### config.mk
export PLATFORM = asap7
export DESIGN_NAME = hit_judge
export DESIGN_NICKNAME = d
export VERILOG_FILES = /design/src/rtl/whack_pkg.sv /design/src/rtl/hit_judge_btn_debounce.sv /design/src/rtl/hit_judge.sv
export SDC_FILE = /design/constraint.sdc
export NUM_CORES = 1
export LEC_CHECK = 0
export ABC_CLOCK_PERIOD_IN_PS = 350
export BUFFER_PORTS_ARGS = -buffer_cell BUFx2_ASAP7_75t_R
export CAP_MARGIN = 20
export CORE_MARGIN = 3
export CORE_UTILIZATION = 30
export CORNER = WC
export DETAILED_ROUTE_END_ITERATION = 7
export REMOVE_ABC_BUFFERS = 1
export SYNTH_ARGS = -nofsm -noshare
export SYNTH_HDL_FRONTEND = slang
export SYNTH_SLANG_ARGS = --single-unit
### constraint.sdc
# times in ps, capacitances in fF
create_clock -name clk -period 350 [get_ports clk]
set_clock_uncertainty 10 [all_clocks]
set_input_delay 0 -clock clk [delete_from_list [all_inputs] [get_ports clk]]
set_output_delay 0 -clock clk [all_outputs]
set_load 5 [all_outputs]
### src/rtl/whack_pkg.sv
// Shared types and helpers for the whack-a-mole button judging path.
// Provides the judge FSM state type, the index-width helper and a
// lowest-set-bit encoder used to pick one hole out of several presses.
package whack_pkg;

    typedef enum logic [1:0] {
        IDLE    = 2'd0,
        ARMED   = 2'd1,
        LOCKOUT = 2'd2
    } judge_state_t;

    // Width of a hole index; a single-hole build still needs one bit.
    function automatic int idx_width(input int n);
        return (n > 1) ? $clog2(n) : 1;
    endfunction

    // Index of the lowest set bit of v (0 when v is empty).
    function automatic logic [3:0] lowest_set(input logic [15:0] v);
        logic [3:0] idx;
        idx = 4'd0;
        for (int i = 15; i >= 0; i--) begin
            if (v[i]) begin
                idx = 4'(i);
            end
        end
        return idx;
    endfunction

endpackage

### src/rtl/hit_judge_btn_debounce.sv
// Per-button front end: two-flop synchronizer, stability-counter debouncer
// and rising-edge detector. press_evt is a one-cycle pulse on each debounced
// press; releases produce nothing.
module btn_debounce #(
    parameter int DEBOUNCE_CYCLES = 16
) (
    input  logic clk,
    input  logic rst,
    input  logic btn_raw,
    output logic press_evt
);

    // Counts up to DEBOUNCE_CYCLES-1; the flip happens on the next differing cycle.
    localparam int CW = (DEBOUNCE_CYCLES > 2) ? $clog2(DEBOUNCE_CYCLES) : 1;

    logic          sync1_q, sync1_d;
    logic          sync2_q, sync2_d;
    logic          level_q, level_d;
    logic          level_d1_q, level_d1_d;
    logic [CW-1:0] cnt_q, cnt_d;

    // Next-state: shift synchronizer, count differing cycles, flip level once stable.
    always_comb begin
        sync1_d    = btn_raw;
        sync2_d    = sync1_q;
        level_d1_d = level_q;
        level_d    = level_q;
        cnt_d      = '0;
        if (sync2_q != level_q) begin
            if (cnt_q == CW'(DEBOUNCE_CYCLES - 1)) begin
                level_d = sync2_q;
                cnt_d   = '0;
            end else begin
                cnt_d = cnt_q + CW'(1);
            end
        end else begin
            cnt_d = '0;
        end
    end

    // State registers with asynchronous reset.
    always_ff @(posedge clk or posedge rst) begin
        if (rst) begin
            sync1_q    <= 1'b0;
            sync2_q    <= 1'b0;
            level_q    <= 1'b0;
            level_d1_q <= 1'b0;
            cnt_q      <= '0;
        end else begin
            sync1_q    <= sync1_d;
            sync2_q    <= sync2_d;
            level_q    <= level_d;
            level_d1_q <= level_d1_d;
            cnt_q      <= cnt_d;
        end
    end

    assign press_evt = level_q & ~level_d1_q;

endmodule

### src/rtl/hit_judge.sv
// Turns raw player buttons into registered single-cycle hit/miss events.
// Each button is debounced by its own btn_debounce instance; presses are
// judged against the mole-up mask, the lowest-index hit wins, and a lockout
// window after each hit discards further presses.
// Build option: define HIT_JUDGE_MISS_EN to generate miss_pulse on presses
// into empty holes; otherwise miss_pulse is tied low and the logic is absent.
module hit_judge
    import whack_pkg::*;
#(
    parameter int N_HOLES         = 4,
    parameter int DEBOUNCE_CYCLES = 16,
    parameter int LOCKOUT_CYCLES  = 8
) (
    input  logic                            clk,
    input  logic                            rst,
    input  logic                            enable,
    input  logic [N_HOLES-1:0]              btn_raw,
    input  logic [N_HOLES-1:0]              mole_mask,
    output logic                            hit_pulse,
    output logic                            miss_pulse,
    output logic [idx_width(N_HOLES)-1:0]   hit_idx,
    output logic [N_HOLES-1:0]              mole_clear
);

    localparam int IW = idx_width(N_HOLES);
    localparam int LW = $clog2(LOCKOUT_CYCLES + 1);

    logic [N_HOLES-1:0] press_evt;
    logic [N_HOLES-1:0] hits;

    judge_state_t       state_q, state_d;
    logic [LW-1:0]      lock_q, lock_d;
    logic               hit_pulse_q, hit_pulse_d;
    logic [IW-1:0]      hit_idx_q, hit_idx_d;
    logic [N_HOLES-1:0] mole_clear_q, mole_clear_d;
`ifdef HIT_JUDGE_MISS_EN
    logic               miss_pulse_q, miss_pulse_d;
`endif

    for (genvar g = 0; g < N_HOLES; g++) begin : g_btn
        btn_debounce #(
            .DEBOUNCE_CYCLES (DEBOUNCE_CYCLES)
        ) u_btn_debounce (
            .clk       (clk),
            .rst       (rst),
            .btn_raw   (btn_raw[g]),
            .press_evt (press_evt[g])
        );
    end

    // The mask is sampled in the same cycle as the press, never latched.
    assign hits = press_evt & mole_mask;

    // Judge FSM: arm, pick the lowest hit hole, then hold off for the lockout window.
    always_comb begin
        state_d      = state_q;
        lock_d       = lock_q;
        hit_pulse_d  = 1'b0;
        hit_idx_d    = hit_idx_q;
        mole_clear_d = '0;
`ifdef HIT_JUDGE_MISS_EN
        miss_pulse_d = 1'b0;
`endif
        if (!enable) begin
            state_d = IDLE;
            lock_d  = '0;
        end else begin
            case (state_q)
                IDLE: begin
                    state_d = ARMED;
                end
                ARMED: begin
                    if (hits != '0) begin
                        hit_pulse_d             = 1'b1;
                        hit_idx_d               = IW'(lowest_set(16'(hits)));
                        mole_clear_d[hit_idx_d] = 1'b1;
                        state_d                 = LOCKOUT;
                        lock_d                  = LW'(LOCKOUT_CYCLES);
                    end else begin
`ifdef HIT_JUDGE_MISS_EN
                        miss_pulse_d = (press_evt != '0);
`endif
                        state_d = ARMED;
                    end
                end
                LOCKOUT: begin
                    // Presses arriving here are simply dropped.
                    if (lock_q == '0) begin
                        state_d = ARMED;
                    end else begin
                        lock_d = lock_q - LW'(1);
                    end
                end
                default: begin
                    state_d = IDLE;
                    lock_d  = '0;
                end
            endcase
        end
    end

    // FSM and output registers with asynchronous reset.
    always_ff @(posedge clk or posedge rst) begin
        if (rst) begin
            state_q      <= IDLE;
            lock_q       <= '0;
            hit_pulse_q  <= 1'b0;
            hit_idx_q    <= '0;
            mole_clear_q <= '0;
        end else begin
            state_q      <= state_d;
            lock_q       <= lock_d;
            hit_pulse_q  <= hit_pulse_d;
            hit_idx_q    <= hit_idx_d;
            mole_clear_q <= mole_clear_d;
        end
    end

`ifdef HIT_JUDGE_MISS_EN
    // Miss pulse register, present only in the miss-reporting build.
    always_ff @(posedge clk or posedge rst) begin
        if (rst) begin
            miss_pulse_q <= 1'b0;
        end else begin
            miss_pulse_q <= miss_pulse_d;
        end
    end

    assign miss_pulse = miss_pulse_q;
`else
    assign miss_pulse = 1'b0;
`endif

    assign hit_pulse  = hit_pulse_q;
    assign hit_idx    = hit_idx_q;
    assign mole_clear = mole_clear_q;

endmodule
### asap7_excerpts/config.mk
# Excerpt of asap7/config.mk
# A value set with ?= is a default, which the design's own settings replace.
export DONT_USE_CELLS          = *x1p*_ASAP7* *xp*_ASAP7*
export DONT_USE_CELLS          += SDF* ICG*
export PLACE_DENSITY ?= 0.60
export MIN_ROUTING_LAYER       ?= M2
export MIN_CLK_ROUTING_LAYER   ?= M4
export MAX_ROUTING_LAYER       ?= M7
### asap7_excerpts/tech.lef
# Excerpt of asap7/lef/asap7_tech_1x_201209.lef
LAYER M2
  TYPE ROUTING ;
  DIRECTION HORIZONTAL ;
  WIDTH 0.018 ;
  PITCH 0.045 0.036 ;
END M2
LAYER M3
  TYPE ROUTING ;
  DIRECTION VERTICAL ;
  PITCH 0.036 ;
  WIDTH 0.018 ;
END M3
LAYER M4
  TYPE ROUTING ;
  DIRECTION HORIZONTAL ;
  PITCH 0.048 ;
  WIDTH 0.024 ;
END M4
LAYER M5
  TYPE ROUTING ;
  DIRECTION VERTICAL ;
  PITCH 0.048 ;
  WIDTH 0.024 ;
END M5
LAYER M6
  TYPE ROUTING ;
  DIRECTION HORIZONTAL ;
  PITCH 0.064 ;
  WIDTH 0.032 ;
END M6
LAYER M7
  TYPE ROUTING ;
  DIRECTION VERTICAL ;
  PITCH 0.064 ;
  WIDTH 0.032 ;
  TYPE ROUTING ;
  DIRECTION VERTICAL ;
END M7
# Excerpt of asap7/lef/asap7sc7p5t_28_R_1x_220121a.lef
SITE asap7sc7p5t
  CLASS CORE ;
  SIZE 0.054 BY 0.270 ;
END asap7sc7p5t
### asap7_excerpts/setRC.tcl
# Excerpt of asap7/setRC.tcl
# kohm/um and fF/um, for estimates until the routed wires are extracted.
set_layer_rc -layer M2 -resistance 4.62311E-02 -capacitance 1.84542E-01
set_layer_rc -layer M3 -resistance 3.63251E-02 -capacitance 1.53955E-01
set_layer_rc -layer M4 -resistance 2.03083E-02 -capacitance 1.89434E-01
set_layer_rc -layer M5 -resistance 1.93005E-02 -capacitance 1.71593E-01
set_layer_rc -layer M6 -resistance 1.18619E-02 -capacitance 1.76146E-01
set_layer_rc -layer M7 -resistance 1.25311E-02 -capacitance 1.47030E-01
set_wire_rc -signal -resistance 3.23151E-02 -capacitance 1.73323E-01
set_wire_rc -clock -resistance 5.13971E-02 -capacitance 1.44549E-01
### asap7_excerpts/cells.lib
/* Excerpt of the cell library that the flow read, with its values unchanged. Cells: for some kinds
   of gate, the type with the most instances after synthesis of the first run. Some cells of the
   worst setup path after synthesis of the first run are included. Delay tables are given for some
   arcs of that path, cut to the rows and columns near its slews and loads. Of an arc's conditions,
   only those that set its delay on the path are kept. All files have the units and conditions of
   the first. Everything else is left out. */
/* asap7/lib/NLDM/asap7sc7p5t_AO_RVT_SS_nldm_211120.lib.gz */
library (asap7sc7p5t_AO_RVT_SS_nldm_211120) {
  delay_model : table_lookup;
  capacitive_load_unit (1,ff);
  leakage_power_unit : "1pW";
  time_unit : "1ps";
  voltage_unit : "1V";
  nom_temperature : 100;
  nom_voltage : 0.63;
  operating_conditions (PVT_0P63V_100C) {
    process : 1;
    temperature : 100;
    voltage : 0.63;
  }
  lu_table_template (delay_template_7x7_x1) {
    variable_1 : input_net_transition;
    variable_2 : total_output_net_capacitance;
  }
  cell (AO33x2_ASAP7_75t_R) {
    area : 0.1458;
    pin (Y) {
      direction : output;
      function : "(A1 * A2 * A3) + (B1 * B2 * B3)";
      timing () {
        related_pin : "A2";
        timing_sense : positive_unate;
        timing_type : combinational;
        when : "(A1 * A3 * B1 * B2 * !B3)";
        cell_fall (delay_template_7x7_x1) {
          index_1 ("20, 40");
          index_2 ("1.44, 2.88");
          values ( \
            "64.2673, 70.8269", \
            "69.2675, 75.8285" \
          );
        }
      }
    }
    pin (A1) {
      direction : input;
      capacitance : 0.457158;
      rise_capacitance : 0.454522;
      fall_capacitance : 0.457158;
    }
    pin (A2) {
      direction : input;
      capacitance : 0.395074;
      rise_capacitance : 0.395074;
      fall_capacitance : 0.392174;
    }
    pin (A3) {
      direction : input;
      capacitance : 0.428775;
      rise_capacitance : 0.428775;
      fall_capacitance : 0.424403;
    }
    pin (B1) {
      direction : input;
      capacitance : 0.49015;
      rise_capacitance : 0.49015;
      fall_capacitance : 0.490097;
    }
    pin (B2) {
      direction : input;
      capacitance : 0.432394;
      rise_capacitance : 0.432394;
      fall_capacitance : 0.427358;
    }
    pin (B3) {
      direction : input;
      capacitance : 0.453133;
      rise_capacitance : 0.453133;
      fall_capacitance : 0.447244;
    }
  }
}
/* asap7/lib/NLDM/asap7sc7p5t_INVBUF_RVT_SS_nldm_220122.lib.gz */
library (asap7sc7p5t_INVBUF_RVT_SS_nldm_211120) {
  lu_table_template (delay_template_7x7_x1) {
    variable_1 : input_net_transition;
    variable_2 : total_output_net_capacitance;
  }
  cell (INVx1_ASAP7_75t_R) {
    area : 0.04374;
    leakage_power () {
      value : 707.158;
    }
    pin (Y) {
      direction : output;
      function : "!A";
    }
    pin (A) {
      direction : input;
      capacitance : 0.578766;
      rise_capacitance : 0.578766;
      fall_capacitance : 0.578112;
    }
  }
  cell (INVx4_ASAP7_75t_R) {
    area : 0.08748;
    pin (Y) {
      direction : output;
      function : "!A";
      timing () {
        related_pin : "A";
        timing_sense : negative_unate;
        timing_type : combinational;
        cell_fall (delay_template_7x7_x1) {
          index_1 ("40, 80");
          index_2 ("2.88, 5.76");
          values ( \
            "17.1784, 22.9865", \
            "23.169, 31.2518" \
          );
        }
      }
    }
    pin (A) {
      direction : input;
      capacitance : 2.17094;
      rise_capacitance : 2.17094;
      fall_capacitance : 2.16903;
    }
  }
}
/* asap7/lib/NLDM/asap7sc7p5t_OA_RVT_SS_nldm_211120.lib.gz */
library (asap7sc7p5t_OA_RVT_SS_nldm_211120) {
  lu_table_template (delay_template_7x7_x1) {
    variable_1 : input_net_transition;
    variable_2 : total_output_net_capacitance;
  }
  cell (OA21x2_ASAP7_75t_R) {
    area : 0.10206;
    pin (Y) {
      direction : output;
      function : "(A1 * B) + (A2 * B)";
      timing () {
        related_pin : "B";
        timing_sense : positive_unate;
        timing_type : combinational;
        when : "(A1 * !A2)";
        cell_fall (delay_template_7x7_x1) {
          index_1 ("10, 20, 40, 80");
          index_2 ("1.44, 2.88");
          values ( \
            "26.643, 31.1295", \
            "30.3804, 34.8714", \
            "37.3183, 41.8519", \
            "47.5286, 52.336" \
          );
        }
      }
    }
    pin (A1) {
      direction : input;
      capacitance : 0.513005;
      rise_capacitance : 0.508331;
      fall_capacitance : 0.513005;
    }
    pin (A2) {
      direction : input;
      capacitance : 0.542924;
      rise_capacitance : 0.542924;
      fall_capacitance : 0.542145;
    }
    pin (B) {
      direction : input;
      capacitance : 0.531608;
      rise_capacitance : 0.531608;
      fall_capacitance : 0.525547;
    }
  }
  cell (OA33x2_ASAP7_75t_R) {
    area : 0.1458;
    pin (Y) {
      direction : output;
      function : "(A1 * B1) + (A1 * B2) + (A1 * B3) + (A2 * B1) + (A2 * B2) + (A2 * B3) + (A3 * B1) + (A3 * B2) + (A3 * B3)";
      timing () {
        related_pin : "A1";
        timing_sense : positive_unate;
        timing_type : combinational;
        when : "(!A2 * !A3 * B1 * !B2 * !B3)";
        cell_fall (delay_template_7x7_x1) {
          index_1 ("20, 40");
          index_2 ("2.88, 5.76");
          values ( \
            "72.8564, 84.0954", \
            "76.3927, 87.6381" \
          );
        }
      }
    }
    pin (A1) {
      direction : input;
      capacitance : 0.47547;
      rise_capacitance : 0.475469;
      fall_capacitance : 0.47547;
    }
    pin (A2) {
      direction : input;
      capacitance : 0.447283;
      rise_capacitance : 0.447283;
      fall_capacitance : 0.445937;
    }
    pin (A3) {
      direction : input;
      capacitance : 0.509;
      rise_capacitance : 0.509;
      fall_capacitance : 0.501864;
    }
    pin (B1) {
      direction : input;
      capacitance : 0.507334;
      rise_capacitance : 0.502964;
      fall_capacitance : 0.507334;
    }
    pin (B2) {
      direction : input;
      capacitance : 0.487607;
      rise_capacitance : 0.484076;
      fall_capacitance : 0.487607;
    }
    pin (B3) {
      direction : input;
      capacitance : 0.543279;
      rise_capacitance : 0.543279;
      fall_capacitance : 0.542943;
    }
  }
  cell (OAI22x1_ASAP7_75t_R) {
    area : 0.1458;
    pin (Y) {
      direction : output;
      function : "(!A1 * !A2) + (!B1 * !B2)";
      timing () {
        related_pin : "B1";
        timing_sense : negative_unate;
        timing_type : combinational;
        when : "(A1 * A2 * !B2)";
        cell_rise (delay_template_7x7_x1) {
          index_1 ("10, 20, 40");
          index_2 ("0.72, 1.44, 2.88");
          values ( \
            "18.8834, 23.5137, 32.7026", \
            "21.4183, 26.0464, 35.296", \
            "25.8588, 31.0012, 40.3159" \
          );
        }
      }
    }
    pin (A1) {
      direction : input;
      capacitance : 0.986373;
      rise_capacitance : 0.978498;
      fall_capacitance : 0.986373;
    }
    pin (A2) {
      direction : input;
      capacitance : 1.12479;
      rise_capacitance : 1.12479;
      fall_capacitance : 1.12278;
    }
    pin (B1) {
      direction : input;
      capacitance : 0.900174;
      rise_capacitance : 0.900174;
      fall_capacitance : 0.897666;
    }
    pin (B2) {
      direction : input;
      capacitance : 1.03847;
      rise_capacitance : 1.03847;
      fall_capacitance : 1.02743;
    }
  }
}
/* asap7/lib/NLDM/asap7sc7p5t_SEQ_RVT_SS_nldm_220123.lib */
library (asap7sc7p5t_SEQ_RVT_SS_nldm_220123) {
  lu_table_template (delay_template_7x7) {
    variable_1 : input_net_transition;
    variable_2 : total_output_net_capacitance;
  }
  cell (DFFASRHQNx1_ASAP7_75t_R) {
    area : 0.37908;
    leakage_power () {
      value : 4004.39;
    }
    pin (QN) {
      direction : output;
      function : "IQN";
      timing () {
        related_pin : "CLK";
        timing_sense : non_unate;
        timing_type : rising_edge;
        cell_rise (delay_template_7x7) {
          index_1 ("5, 10");
          index_2 ("1.44, 2.88, 5.76, 11.52");
          values ( \
            "83.5419, 97.0244, 119.339, 158.132", \
            "85.3986, 98.8772, 121.191, 159.987" \
          );
        }
      }
    }
    pin (CLK) {
      direction : input;
      capacitance : 0.433982;
      rise_capacitance : 0.433982;
      fall_capacitance : 0.433396;
    }
    pin (D) {
      direction : input;
      capacitance : 0.527811;
      rise_capacitance : 0.527811;
      fall_capacitance : 0.521693;
    }
    pin (RESETN) {
      direction : input;
      capacitance : 0.704025;
      rise_capacitance : 0.704025;
      fall_capacitance : 0.701066;
    }
    pin (SETN) {
      direction : input;
      capacitance : 1.02641;
      rise_capacitance : 1.02641;
      fall_capacitance : 1.0259;
    }
    ff (IQN,IQNN) {
      clear : "!SETN";
      clocked_on : "CLK";
      next_state : "!D";
      preset : "!RESETN";
    }
  }
}
/* asap7/lib/NLDM/asap7sc7p5t_SIMPLE_RVT_SS_nldm_211120.lib.gz */
library (asap7sc7p5t_SIMPLE_RVT_SS_nldm_211120) {
  cell (AND3x1_ASAP7_75t_R) {
    area : 0.08748;
    leakage_power () {
      value : 1507.8;
    }
    pin (Y) {
      direction : output;
      function : "(A * B * C)";
    }
    pin (A) {
      direction : input;
      capacitance : 0.548668;
      rise_capacitance : 0.547046;
      fall_capacitance : 0.548668;
    }
    pin (B) {
      direction : input;
      capacitance : 0.511133;
      rise_capacitance : 0.511133;
      fall_capacitance : 0.501984;
    }
    pin (C) {
      direction : input;
      capacitance : 0.510343;
      rise_capacitance : 0.510343;
      fall_capacitance : 0.499426;
    }
  }
  cell (NAND2x1_ASAP7_75t_R) {
    area : 0.08748;
    leakage_power () {
      value : 1019.9;
    }
    pin (Y) {
      direction : output;
      function : "(!A) + (!B)";
    }
    pin (A) {
      direction : input;
      capacitance : 0.924899;
      rise_capacitance : 0.924899;
      fall_capacitance : 0.89242;
    }
    pin (B) {
      direction : input;
      capacitance : 0.924444;
      rise_capacitance : 0.924352;
      fall_capacitance : 0.924444;
    }
  }
}
Use of the excerpt's cells after synthesis of the first run.
Instances and area: DFFASRHQNx1 (count 45, area 17.059 µm²); INVx1 (count 23, area 1.006 µm²); AND3x1 (count 12, area 1.050 µm²); NAND2x1 (count 10, area 0.875 µm²); OA21x2 (count 7, area 0.714 µm²); AO33x2 (count 2, area 0.292 µm²); OAI22x1 (count 2, area 0.292 µm²); OA33x2 (count 1, area 0.146 µm²); INVx4 (count 1, area 0.087 µm²); other types (20) (count 58, area 6.022 µm²); total (count 161, area 27.542 µm²).

Worst setup path after synthesis of the first run, arc by arc. Ideal clock, no wire load.

Path type: reg-to-reg. Clock arrival at the launching flip-flop: 0.0 ps.

Arc by arc: DFFASRHQNx1 (timing arc CLK->QN, edges rise->rise, slew at the input 0.0 ps, output load 4.00 fF, arc delay 103.8 ps); INVx4 (timing arc A->Y, edges rise->fall, slew at the input 77.2 ps, output load 2.54 fF, arc delay 21.8 ps); AO33x2 (timing arc A2->Y, edges fall->fall, slew at the input 23.4 ps, output load 2.55 fF, arc delay 70.2 ps); OA33x2 (timing arc A1->Y, edges fall->fall, slew at the input 30.8 ps, output load 3.18 fF, arc delay 75.9 ps); OA21x2 (timing arc B->Y, edges fall->fall, slew at the input 36.2 ps, output load 0.90 fF, arc delay 34.3 ps); OAI22x1 (timing arc B1->Y, edges fall->rise, slew at the input 16.7 ps, output load 0.53 fF, arc delay 19.3 ps).

Arrival time: 325.4 ps. Data required time: 298.7 ps. Slack: -26.7 ps.

==> results of run 1 <==
[worst paths after layout]
kind	from	endpoint	cells past startpoint
max reg2reg	g_btn[0].u_btn_debounce.level_d1_d	lock_q[1]	5
min reg2reg	g_btn[2].u_btn_debounce.sync1_q	g_btn[2].u_btn_debounce.sync2_q	1
min	mole_mask[1]	hit_idx[1]	5
max	g_btn[0].u_btn_debounce.level_d1_d	lock_q[1]	5
min in group asynchronous	rst	g_btn[0].u_btn_debounce.cnt_q[1]	6
max in group asynchronous	rst	lock_q[1]	6
[power breakdown]
part / total, W / internal (W) / leakage (nW) / switching [W]
registers: 0.0000830 / 0.0000800 / 91.9 / 0.00000290
logic: 0.0000257 / 0.0000131 / 270 / 0.0000123
clock network: 0.0000683 / 0.0000324 / 14.1 / 0.0000359
total: 0.000177 / 0.000125 / 376 / 0.0000511
[worst max-delay path, stage by stage, from the launching register on]
cell,delay [ps]
DFFASRHQNx1,114
INVx4,16
AO33x2,64
OA33x2,73
OA21x2,34
OAI22x1,19
[metal layers]
metal / wire length, um / part of all wire [%] / GRT usage [%] / vias up
M1: - / - / - / 724
M6: 0 / 0 / 0 / 0
M7: 0 / 0 / 0 / -
M5: 23 / 5.2 / 1.01 / 0
M3: 199 / 45 / 4.28 / 70
M2: 173 / 39 / 4.70 / 1015
M4: 43 / 9.8 / 1.23 / 13
[area by class of cell]
| cell class | count | area share [%] |
|---|---|---|
| Inverter | 27 | 3.42 |
| Clock buffer | 8 | 2.23 |
| Tap cell | 68 | 5.23 |
| Timing Repair Buffer | 78 | 15.2 |
| Sequential cell | 45 | 45.0 |
| Multi-Input combinational cell | 85 | 23.6 |
| Tie cell | 46 | 5.31 |
[sequential cells by signal, indices dropped and copies added, names as in the netlist]
register	count
g_btn.u_btn_debounce.cnt_q	16
g_btn.u_btn_debounce.level_d1_d	4
g_btn.u_btn_debounce.level_d1_q	4
g_btn.u_btn_debounce.sync1_q	4
g_btn.u_btn_debounce.sync2_q	4
hit_idx	2
hit_pulse	1
lock_q	4
mole_clear	4
state_q	2
[cell usage after synthesis (2+ instances only)]
library cell and n:
OAI22x1 2, INVx2 2, BUFx2 2, AND4x1 2, NAND3x1 2, AND2x2 9, OR3x1 5, NOR2x1 2
AO21x1 4, OR2x2 7, DFFASRHQNx1 45, AOI21x1 3, XOR2x2 8, OA21x2 7, AO33x2 2, INVx1 23
NAND2x1 10, AND3x1 12, OAI21x1 4
[stage by stage]
step / total power, W / TNS, ps / instances / cell area, um^2 / setup slack [ps]
after floorplan: 0.000101 / -36.6 / 203 / 29.3 / -26.7
after global placement: 0.000105 / -1.44 / 309 / 34.1 / -1.44
after detailed placement: 0.000106 / -7.78 / 309 / 34.1 / -4.28
after CTS: 0.000178 / -26.3 / 352 / 37.5 / -13.1
after global routing: 0.000185 / -81.4 / 357 / 37.9 / -24.1
final: 0.000177 / -19.1 / 357 / 37.9 / -10.1
[repair_timing]
item | 4_1_cts | 5_1_grt
pin swaps | 1 | 0
hold buffers | 34 | 4
gates resized for setup | 0 | 2
hold endpoints to repair | 60 | 5
setup buffers | 1 | 1
setup endpoints to repair | 3 | 6
[kinds of logic after synthesis]
logic type | Yosys count
xor+xnor | 8
compound gates | 24
flops | 45
simple gates | 53
buf+inv | 29
other cells | 2
==> summary.md, run 1 <==
| Metric | Value |
|---|---|
| Die width | approximately 16 um |
| Crit path DAT | roughly 400 ps |
| Initial DRT Pass Iterations | 2 |
| Routed WL per cell | around 1.2 um |
| Area contributors post-synth | DFFASRHQNx1 62%, XOR2x2 4.7%, AND3x1 3.8%, INVx1 3.7%, NAND2x1 3.2% |
| Total Wirelength | between 400 and 500 um |
| Final core occ | 43.5% |
| Detailed Route Iter0 Violations | 50 |
| # DRC | 0 |
| Xor/xnor share of the synthesized area | 4.66% |
| Tcrit/Tclk final | 103% |
| Multi-input logic area | approximately 9.0 um^2 |
| Distinct cell type count after synthesis | 29 |
| Complex-gate fraction of the synthesized area | around 9.9% |
| Area Overhead vs Synth | 37.7% |
| Reg2reg setup slack | -10 ps |
| CTS max path bufs | 2 |
| CTS Buf Count | 5 |
| Grt ovf | 0 |
| Slew Viols, Final | 0 |
| Commonest cells after routing, fill and taps aside | 81 x BUFx2, 45 x DFFASRHQNx1, 45 x TIEHIx1, 22 x INVx1, 12 x AND3x1 |
| Register area | approximately 17 um^2 |
| Core footprint | slightly below 90 um^2 |
| Max Fclk | between 2 and 3 GHz |
| Clock transition at path regs | ~63 ps |
| Simple-gate share of the synthesized area | around 18% |
| Root Buffer | BUFx2 |
| Failing checks | negative setup slack |
| Asr flop ratio synth | 100% |
| Final hold violations | 0 |
| Global-route wire length before repair | around 740 um |
| Leakage Power | roughly 380 nW |
| Post-synth top area cell | DFFASRHQNx1 |
| Die H | 15.6 um |
| Pin count of the biggest net entering global routing | 46 |
| Final min period | 360 ps |
| Vias/cell | ~5.1 |
| Post-Syn Area | approximately 28 um^2 |
| Slew HR | roughly three fifths |
| Worst setup EP type | flip-flop |
| Critical Setup Path Class | reg2reg |
| Synth top area share | between 60% and 70% |
| Row Count | 34 |
| CTS tree | done |
| Commonest non-fill, non-tap cell in the layout | BUFx2 |
| Worst slew pin tran | about 130 ps |
| Crit-path max FO | 4 |
| Post-synthesis cell count | 161 |
| #FFs+latches synth | 45 |
| Final WS setup | -10.1 ps |
| CTS H-tree depth | 2 |
| Req. time, crit path | between 300 and 400 ps |
| Adder-cell share of the synthesized area | 0% |
| Clock latency at the later pin of the worst-skew pair | ~82 ps |
| Ys flop type | DFFASRHQNx1 |
| Sink Count | 45 |
| Final setup fails | 2 |
| # port buffers | 17 |
| FILL cells | 433 |
| Yosys warning count | 1 |
| VDD IR-drop max | 1740 uV |
| Vias in the first global route | about 1,700 |
| Tot GR Track Use | roughly 2.3% |
| Status | finished, violations left |
| CP Launch Type | flip-flop |
| Vias | between 1,500 and 2,000 |
| Post-DP HPWL | roughly 330 um |
| RSZ-0062 raised after global routing | yes |
| Final ANT Viol Nets | 0 |
| Hold_ws | 6.33 ps |
| Final-stage net count | ~300 |
| Ant diodes | 0 |
| Seq/Total Area, Yosys | 61.9% |
| Full die area | approximately 240 um^2 |
| Hold WC Path Type | in2reg |
| Max-capacitance violation count | 0 |
| RD Place Congestion | approximately 0.54 |
| Pwr per Cell Area | around 4700 nW/um^2 |
| Ports | 19 |
| Fraction of layout cells with a size suffix above 1 | 44.3% |
| Largest family of logic cells by synthesized area | simple AND/OR/NAND/NOR gates |
| Initial core utilization | a little under a third |
| Syn Area/Cell | approximately 0.17 um^2 |
No activity file was read; power rests on OpenSTA's default activity.
==> run 2, diff against run 1 <==
- ABC_CLOCK_PERIOD_IN_PS: 350 -> 430
- clock period: 350 -> 430 ps (I/O delays scaled with it)
==> summary.md, run 2 (synthesis gave the netlist of run 1 again) <==
| Metric | Value |
|---|---|
| Max reg flops | 16 (unchanged) |
| Final hold violations | 0 (unchanged) |
| Clock transition at path regs | 65 ps (about the same) |
| Ports | 19 (unchanged) |
| Root Buffer | BUFx2 |
| Layout Cells excl Fill | 340 (-4.8%) |
| Worst slew pin tran | 187 ps (+54.4 ps) |
| Cell internal pwr | 0.0000994 W (-21%) |
| Switching Share | 30.5% (+1.6 points) |
| Max-capacitance violation count | 0 (unchanged) |
| Tot GR Track Use | 2.30% (+0.017 points) |
| Global-route wire length before repair | 735 um (-0.41%) |
| Post-DP HPWL | 330 um (about the same) |
| # DRC | 0 (unchanged) |
| FILL cells | 432 (-0.23%) |
| Pre-CTS setup slack | 41.5 ps (+45.8 ps) |
| Final core occ | 42.0% (-1.5 points) |
| Hold_ws | 8.36 ps (+2.03 ps) |
| Clock latency at the later pin of the worst-skew pair | 84 ps (+2 ps) |
| CTS Buf Count | 5 (unchanged) |
| Comb pwr share | 13.5% (-1.0 points) |
| M4 WL | 42 um (-2.3%) |
| Grt ovf | 0 (unchanged) |
| CP max stage delay | 127 ps (+13 ps) |
| CP Launch Type | flip-flop |
| Clock power frac | 39.0% (+0.4 points) |
| CTS H-tree depth | 2 (unchanged) |
| Hold WC Path Type | in2reg |
| Final-stage net count | 282 (-5.7%) |
| Critical Setup Path Class | reg2reg |
| Core footprint | 87.2 um^2 (unchanged) |
| Initial core utilization | 31.6% (unchanged) |
| Pin count of the biggest net entering global routing | 29 (-37%) |
| Total Wirelength | 448 um (+1.8%) |
| Die H | 15.6 um (unchanged) |
| Fraction of layout cells with a size suffix above 1 | 40.8% (-3.5 points) |
| Full die area | 243 um^2 (unchanged) |
| Placed insts | 290 (-6.1%) |
| Wl on M2 | 173 um (unchanged) |
| Worst setup EP type | flip-flop |
| Die width | 15.6 um (unchanged) |
| Vias in the first global route | 1,637 (-4.0%) |
| Tcrit/Tclk final | 92.4% (-10 points) |
| M3 wire length | 211 um (+6.0%) |
| Initial DRT Pass Iterations | 3 (+1) |
| Area Overhead vs Synth | 33.0% |
| Commonest cells after routing, fill and taps aside | 65 x BUFx2, 45 x DFFASRHQNx1, 45 x TIEHIx1, 22 x INVx1, 12 x AND3x1 |
| Pwr per Cell Area | 3920 nW/um^2 (-16%) |
| Final ANT Viol Nets | 0 (unchanged) |
| Crit-path max FO | 4 (unchanged) |
| Slew Viols, Final | 0 (unchanged) |
| Req. time, crit path | 472 ps (+81 ps) |
| RD Place Congestion | 0.525 (-3.4%) |
| Reg power frac | 47.4% (+0.5 points) |
| Vias | 1,753 (-3.8%) |
| Detailed Route Iter0 Violations | 78 (+56%) |
| Psw | 0.0000437 W (-14%) |
| Reg with most FFs | g_btn.u_btn_debounce.cnt_q |
| Final min period | 397 ps (+37.2 ps) |
| # port buffers | 17 (unchanged) |
| Cts hold-fix bufs | 39 (+15%) |
| Leakage Power | 351 nW (-6.5%) |
| Worst path cell trace | INVx4 -> AO33x2 -> OA33x2 -> OA21x2 -> OAI22x1 |
| Row Count | 34 (unchanged) |
| Max Fclk | 2.52 GHz (-9.4%) |
| CTS max path bufs | 2 (unchanged) |
| RSZ-0062 raised after global routing | no |
| Post-CTS setup buffer count | 0 (-1) |
| CTS tree | done |
| Sink Count | 45 (unchanged) |
| Vias/cell | 5.16 (+1.0%) |
| CTS resizes | 0 (unchanged) |
| VDD IR-drop max | 1200 uV (-31%) |
| Ant diodes | 0 (unchanged) |
| Status | finished clean |
| Final WS setup | 32.7 ps (+42.8 ps) |
| Routed WL per cell | 1.32 um (+6.9%) |
| Slew HR | 41.6% (-17 points) |
| Crit path DAT | 440 ps (+38 ps) |
| Commonest non-fill, non-tap cell in the layout | BUFx2 |
| CP max-delay cell | DFFASRHQNx1 |
| Final setup fails | 0 (-2) |
| Final setup TNS | 0 ps (+19.1 ps) |
-- run 2: path summary, 6_finish.rpt --
kind | start | endpoint | slack (ps) | cells after the start
max | g_btn[0].u_btn_debounce.level_d1_d | lock_q[1] | 33 | 5
min | mole_mask[0] | mole_clear[0] | 8 | 5
max reg2reg | g_btn[0].u_btn_debounce.level_d1_d | lock_q[1] | 33 | 5
min reg2reg | g_btn[1].u_btn_debounce.sync1_q | g_btn[1].u_btn_debounce.sync2_q | 48 | 1
max in group asynchronous | rst | g_btn[1].u_btn_debounce.cnt_q[0] | 308 | 6
min in group asynchronous | rst | g_btn[3].u_btn_debounce.level_d1_d | 11 | 6
-- run 2: worst max-delay path: cells and delay by family, from the launching register on --
family / cells / cell delay, ps
flip-flops: 1 / 127
buffers and inverters: 1 / 24
AO/OA/AOI/OAI: 4 / 206
-- run 2: metrics by stage --
step	area (um^2)	power [W]
after floorplan	29.3	0.0000820
after global routing	36.6	0.000149
after global placement	32.7	0.0000849
after detailed placement	32.7	0.0000851
final	36.6	0.000143
after CTS	36.4	0.000145
-- run 2: layer usage --
metal  GRT usage, %  part of all wire [%]
M6                0                     0
M4             1.28                   9.4
M3             4.42                    47
M7                0                     0
M2             4.65                    39
M5            0.908                   4.5
-- run 2: layout make-up --
type | count | area [um^2] | share of cell area (%)
well taps | 68 | 1.98 | 5.41
tie cells | 46 | 2.01 | 5.49
repair buffers | 61 | 4.46 | 12.2
multi-input cells | 85 | 8.97 | 24.5
clock buffers | 7 | 0.744 | 2.03
flip-flops and latches | 45 | 17.1 | 46.6
clock inverters | 1 | 0.102 | 0.279
inverters | 27 | 1.30 | 3.54
-- run 2: power groups by stage --
stage | logic (W) | registers (W) | clock network (W)
2_1_floorplan | 0.0000121 | 0.0000698 | 0
3_3_place_gp | 0.0000149 | 0.0000701 | 0
3_5_place_dp | 0.0000150 | 0.0000700 | 0
4_1_cts | 0.0000192 | 0.0000681 | 0.0000574
5_1_grt | 0.0000208 | 0.0000683 | 0.0000603
6_report | 0.0000194 | 0.0000680 | 0.0000560
==> run 3, diff against run 2 <==
- CORE_UTILIZATION: 30 -> 50
- PLACE_DENSITY: not set -> 0.71
==> summary.md, run 3 (synthesis gave the netlist of run 1 again) <==
| Metric | Value |
|---|---|
| Status | finished clean |
| VDD IR-drop max | 1320 uV (+9.6%) |
| Max-capacitance violation count | 0 (unchanged) |
| Power, Total | 0.000135 W (-5.7%) |
| Max Fclk | 2.50 GHz (-0.78%) |
| Post-CTS setup buffer count | 0 (unchanged) |
| Tot GR Track Use | 3.30% (+1.0 points) |
| Commonest cells after routing, fill and taps aside | 64 x BUFx2, 45 x DFFASRHQNx1, 45 x TIEHIx1, 22 x INVx1, 12 x AND3x1 |
| CTS resizes | 0 (unchanged) |
| Vias | 1,789 (+2.1%) |
| Tcrit/Tclk final | 93.1% (+0.73 points) |
| Full die area | 180 um^2 (-26%) |
| Req. time, crit path | 469 ps (-4 ps) |
| RD Place Congestion | 0.531 (+1.1%) |
| Area Overhead vs Synth | 30.5% |
| Reg2reg start | g_btn[0].u_btn_debounce.level_d1_d |
| Clock transition at path regs | 63 ps (about the same) |
| Crit path DAT | 439 ps (about the same) |
| Min-delay src | mole_mask[3] |
| Root Buffer | BUFx2 |
| # DRC | 0 (unchanged) |
| FF-to-FF path depth | 5 (unchanged) |
| Min-Delay Endpoint | hit_idx[1] |
| Core footprint | 51.6 um^2 (-41%) |
| Routed WL per cell | 1.44 um (+9.0%) |
| Commonest non-fill, non-tap cell in the layout | BUFx2 |
| Final core occ | 69.7% (+28 points) |
| FILL cells | 247 (-43%) |
| Total Wirelength | 464 um (+3.6%) |
| Area after DPL | 32.3 um^2 (-1.4%) |
| Leakage Power | 347 nW (-1.3%) |
| Ant diodes | 0 (unchanged) |
| Final-stage net count | 281 (-0.35%) |
| Final ANT Viol Nets | 0 (unchanged) |
| Crit-path max FO | 4 (unchanged) |
| Pwr per Cell Area | 3760 nW/um^2 (-3.9%) |
| Final setup fails | 0 (unchanged) |
| Register area | 17.1 um^2 (unchanged) |
| Initial core utilization | 53.4% (+22 points) |
| Fraction of layout cells with a size suffix above 1 | 40.6% (-0.22 points) |
| Reg2reg end | lock_q[1] |
| Global-route wire length before repair | 787 um (+7.1%) |
| Switching Share | 31.7% (+1.2 points) |
| Sink Count | 45 (unchanged) |
| Comb pwr share | 14.4% (+0.9 points) |
| Vias in the first global route | 1,719 (+5.0%) |
| Reg2reg setup slack | 30 ps (-3 ps) |
| Slew Viols, Final | 0 (unchanged) |
| M3 wire length | 234 um (+11%) |
| Die H | 13.4 um (-14%) |
| Slew HR | 42.5% (+0.85 points) |
| Post-DP HPWL | 337 um (+2.0%) |
| Initial DRT Pass Iterations | 3 (unchanged) |
| Clock power frac | 35.2% (-3.8 points) |
| Row Count | 26 (-24%) |
| Cell internal pwr | 0.0000921 W (-7.3%) |
| CTS tree | done |
| Hold_ws | 3.30 ps (-5.05 ps) |
| Ports | 19 (unchanged) |
| # port buffers | 17 (unchanged) |
| CTS H-tree depth | 2 (unchanged) |
| Hold WC Path Type | in2reg |
| Worst slew pin tran | 184 ps (-2.72 ps) |
| Final instance area | 35.9 um^2 (-1.9%) |
| Hold path cells | 5 (unchanged) |
| Detailed Route Iter0 Violations | 87 (+12%) |
| Die width | 13.4 um (-14%) |
| Max reg flops | 16 (unchanged) |
| Clock latency at the later pin of the worst-skew pair | 82 ps (-2 ps) |
| CTS Buf Count | 5 (unchanged) |
| Multi-input logic area | 8.97 um^2 (unchanged) |
| Vias/cell | 5.54 (+7.4%) |
| Worst setup EP type | flip-flop |
| Cts hold-fix bufs | 41 (+5.1%) |
| Final setup TNS | 0 ps (unchanged) |
| Wl on M2 | 157 um (-9.2%) |
| Grt ovf | 0 (unchanged) |
| Final hold violations | 0 (unchanged) |
| Reg with most FFs | g_btn.u_btn_debounce.cnt_q |
| Reg power frac | 50.3% (+2.9 points) |
| Critical Setup Path Class | reg2reg |
| RSZ-0062 raised after global routing | no |
| CP Launch Type | flip-flop |
| Final min period | 400 ps (+3.13 ps) |
| Pin count of the biggest net entering global routing | 29 (unchanged) |
| M4 WL | 53 um (+26%) |
| CTS max path bufs | 2 (unchanged) |
| Psw | 0.0000428 W (-2.0%) |
## run 3: changes by cell type in the layout (fill, tap and decap cells not counted)
cell / previous run / this run
BUFx10: 1 / 0
BUFx2: 65 / 64
INVx3: 1 / 2
INVx4: 1 / 2
INVx5: 1 / 0
## run 3: worst max-delay path by stage
stage | from | end
2_1_floorplan | g_btn[0].u_btn_debounce.level_d1_d | lock_q[1]
4_1_cts | g_btn[0].u_btn_debounce.level_d1_d | lock_q[1]
3_3_place_gp | g_btn[0].u_btn_debounce.level_d1_d | lock_q[1]
5_1_grt | g_btn[0].u_btn_debounce.level_d1_d | lock_q[1]
3_5_place_dp | g_btn[0].u_btn_debounce.level_d1_d | lock_q[1]
6_report | g_btn[0].u_btn_debounce.level_d1_d | lock_q[1]
## run 3: power by group through the flow
| stage | clock, W | combinational (W) | sequential [W] |
|---|---|---|---|
| 2_1_floorplan | 0 | 0.0000121 | 0.0000698 |
| 3_3_place_gp | 0 | 0.0000147 | 0.0000700 |
| 3_5_place_dp | 0 | 0.0000150 | 0.0000702 |
| 4_1_cts | 0.0000487 | 0.0000192 | 0.0000681 |
| 5_1_grt | 0.0000513 | 0.0000207 | 0.0000684 |
| 6_report | 0.0000477 | 0.0000195 | 0.0000681 |
## run 3: metrics by stage
stage / instances / setup slack [ps]
floorplan: 203 / 53.3
global placement: 274 / 46.3
detailed placement: 274 / 42.0
CTS: 323 / 30.0
global route: 323 / 20.9
finish: 323 / 29.6
## run 3: critical path, cell delays in order (launching register included)
cell,delay [ps]
DFFASRHQNx1,127
INVx4,23
AO33x2,72
OA33x2,78
OA21x2,36
OAI22x1,20
## run 3: cell type report
class / instances / share of cell area, %
sequential: 45 / 47.5
timing repair buffer: 60 / 12.2
clock inverter: 2 / 0.446
tie: 46 / 5.60
multi-input combinational: 85 / 24.9
tap: 52 / 4.22
inverter: 27 / 3.61
clock buffer: 6 / 1.50
## run 3: metal layers
layer	GRT usage (%)	share of wire, %	vias up
M1	-	-	688
M2	6.64	34	997
M3	6.55	50	92
M4	1.91	11	12
M5	0.981	3.9	0
M6	0	0	0
M7	0	0	-
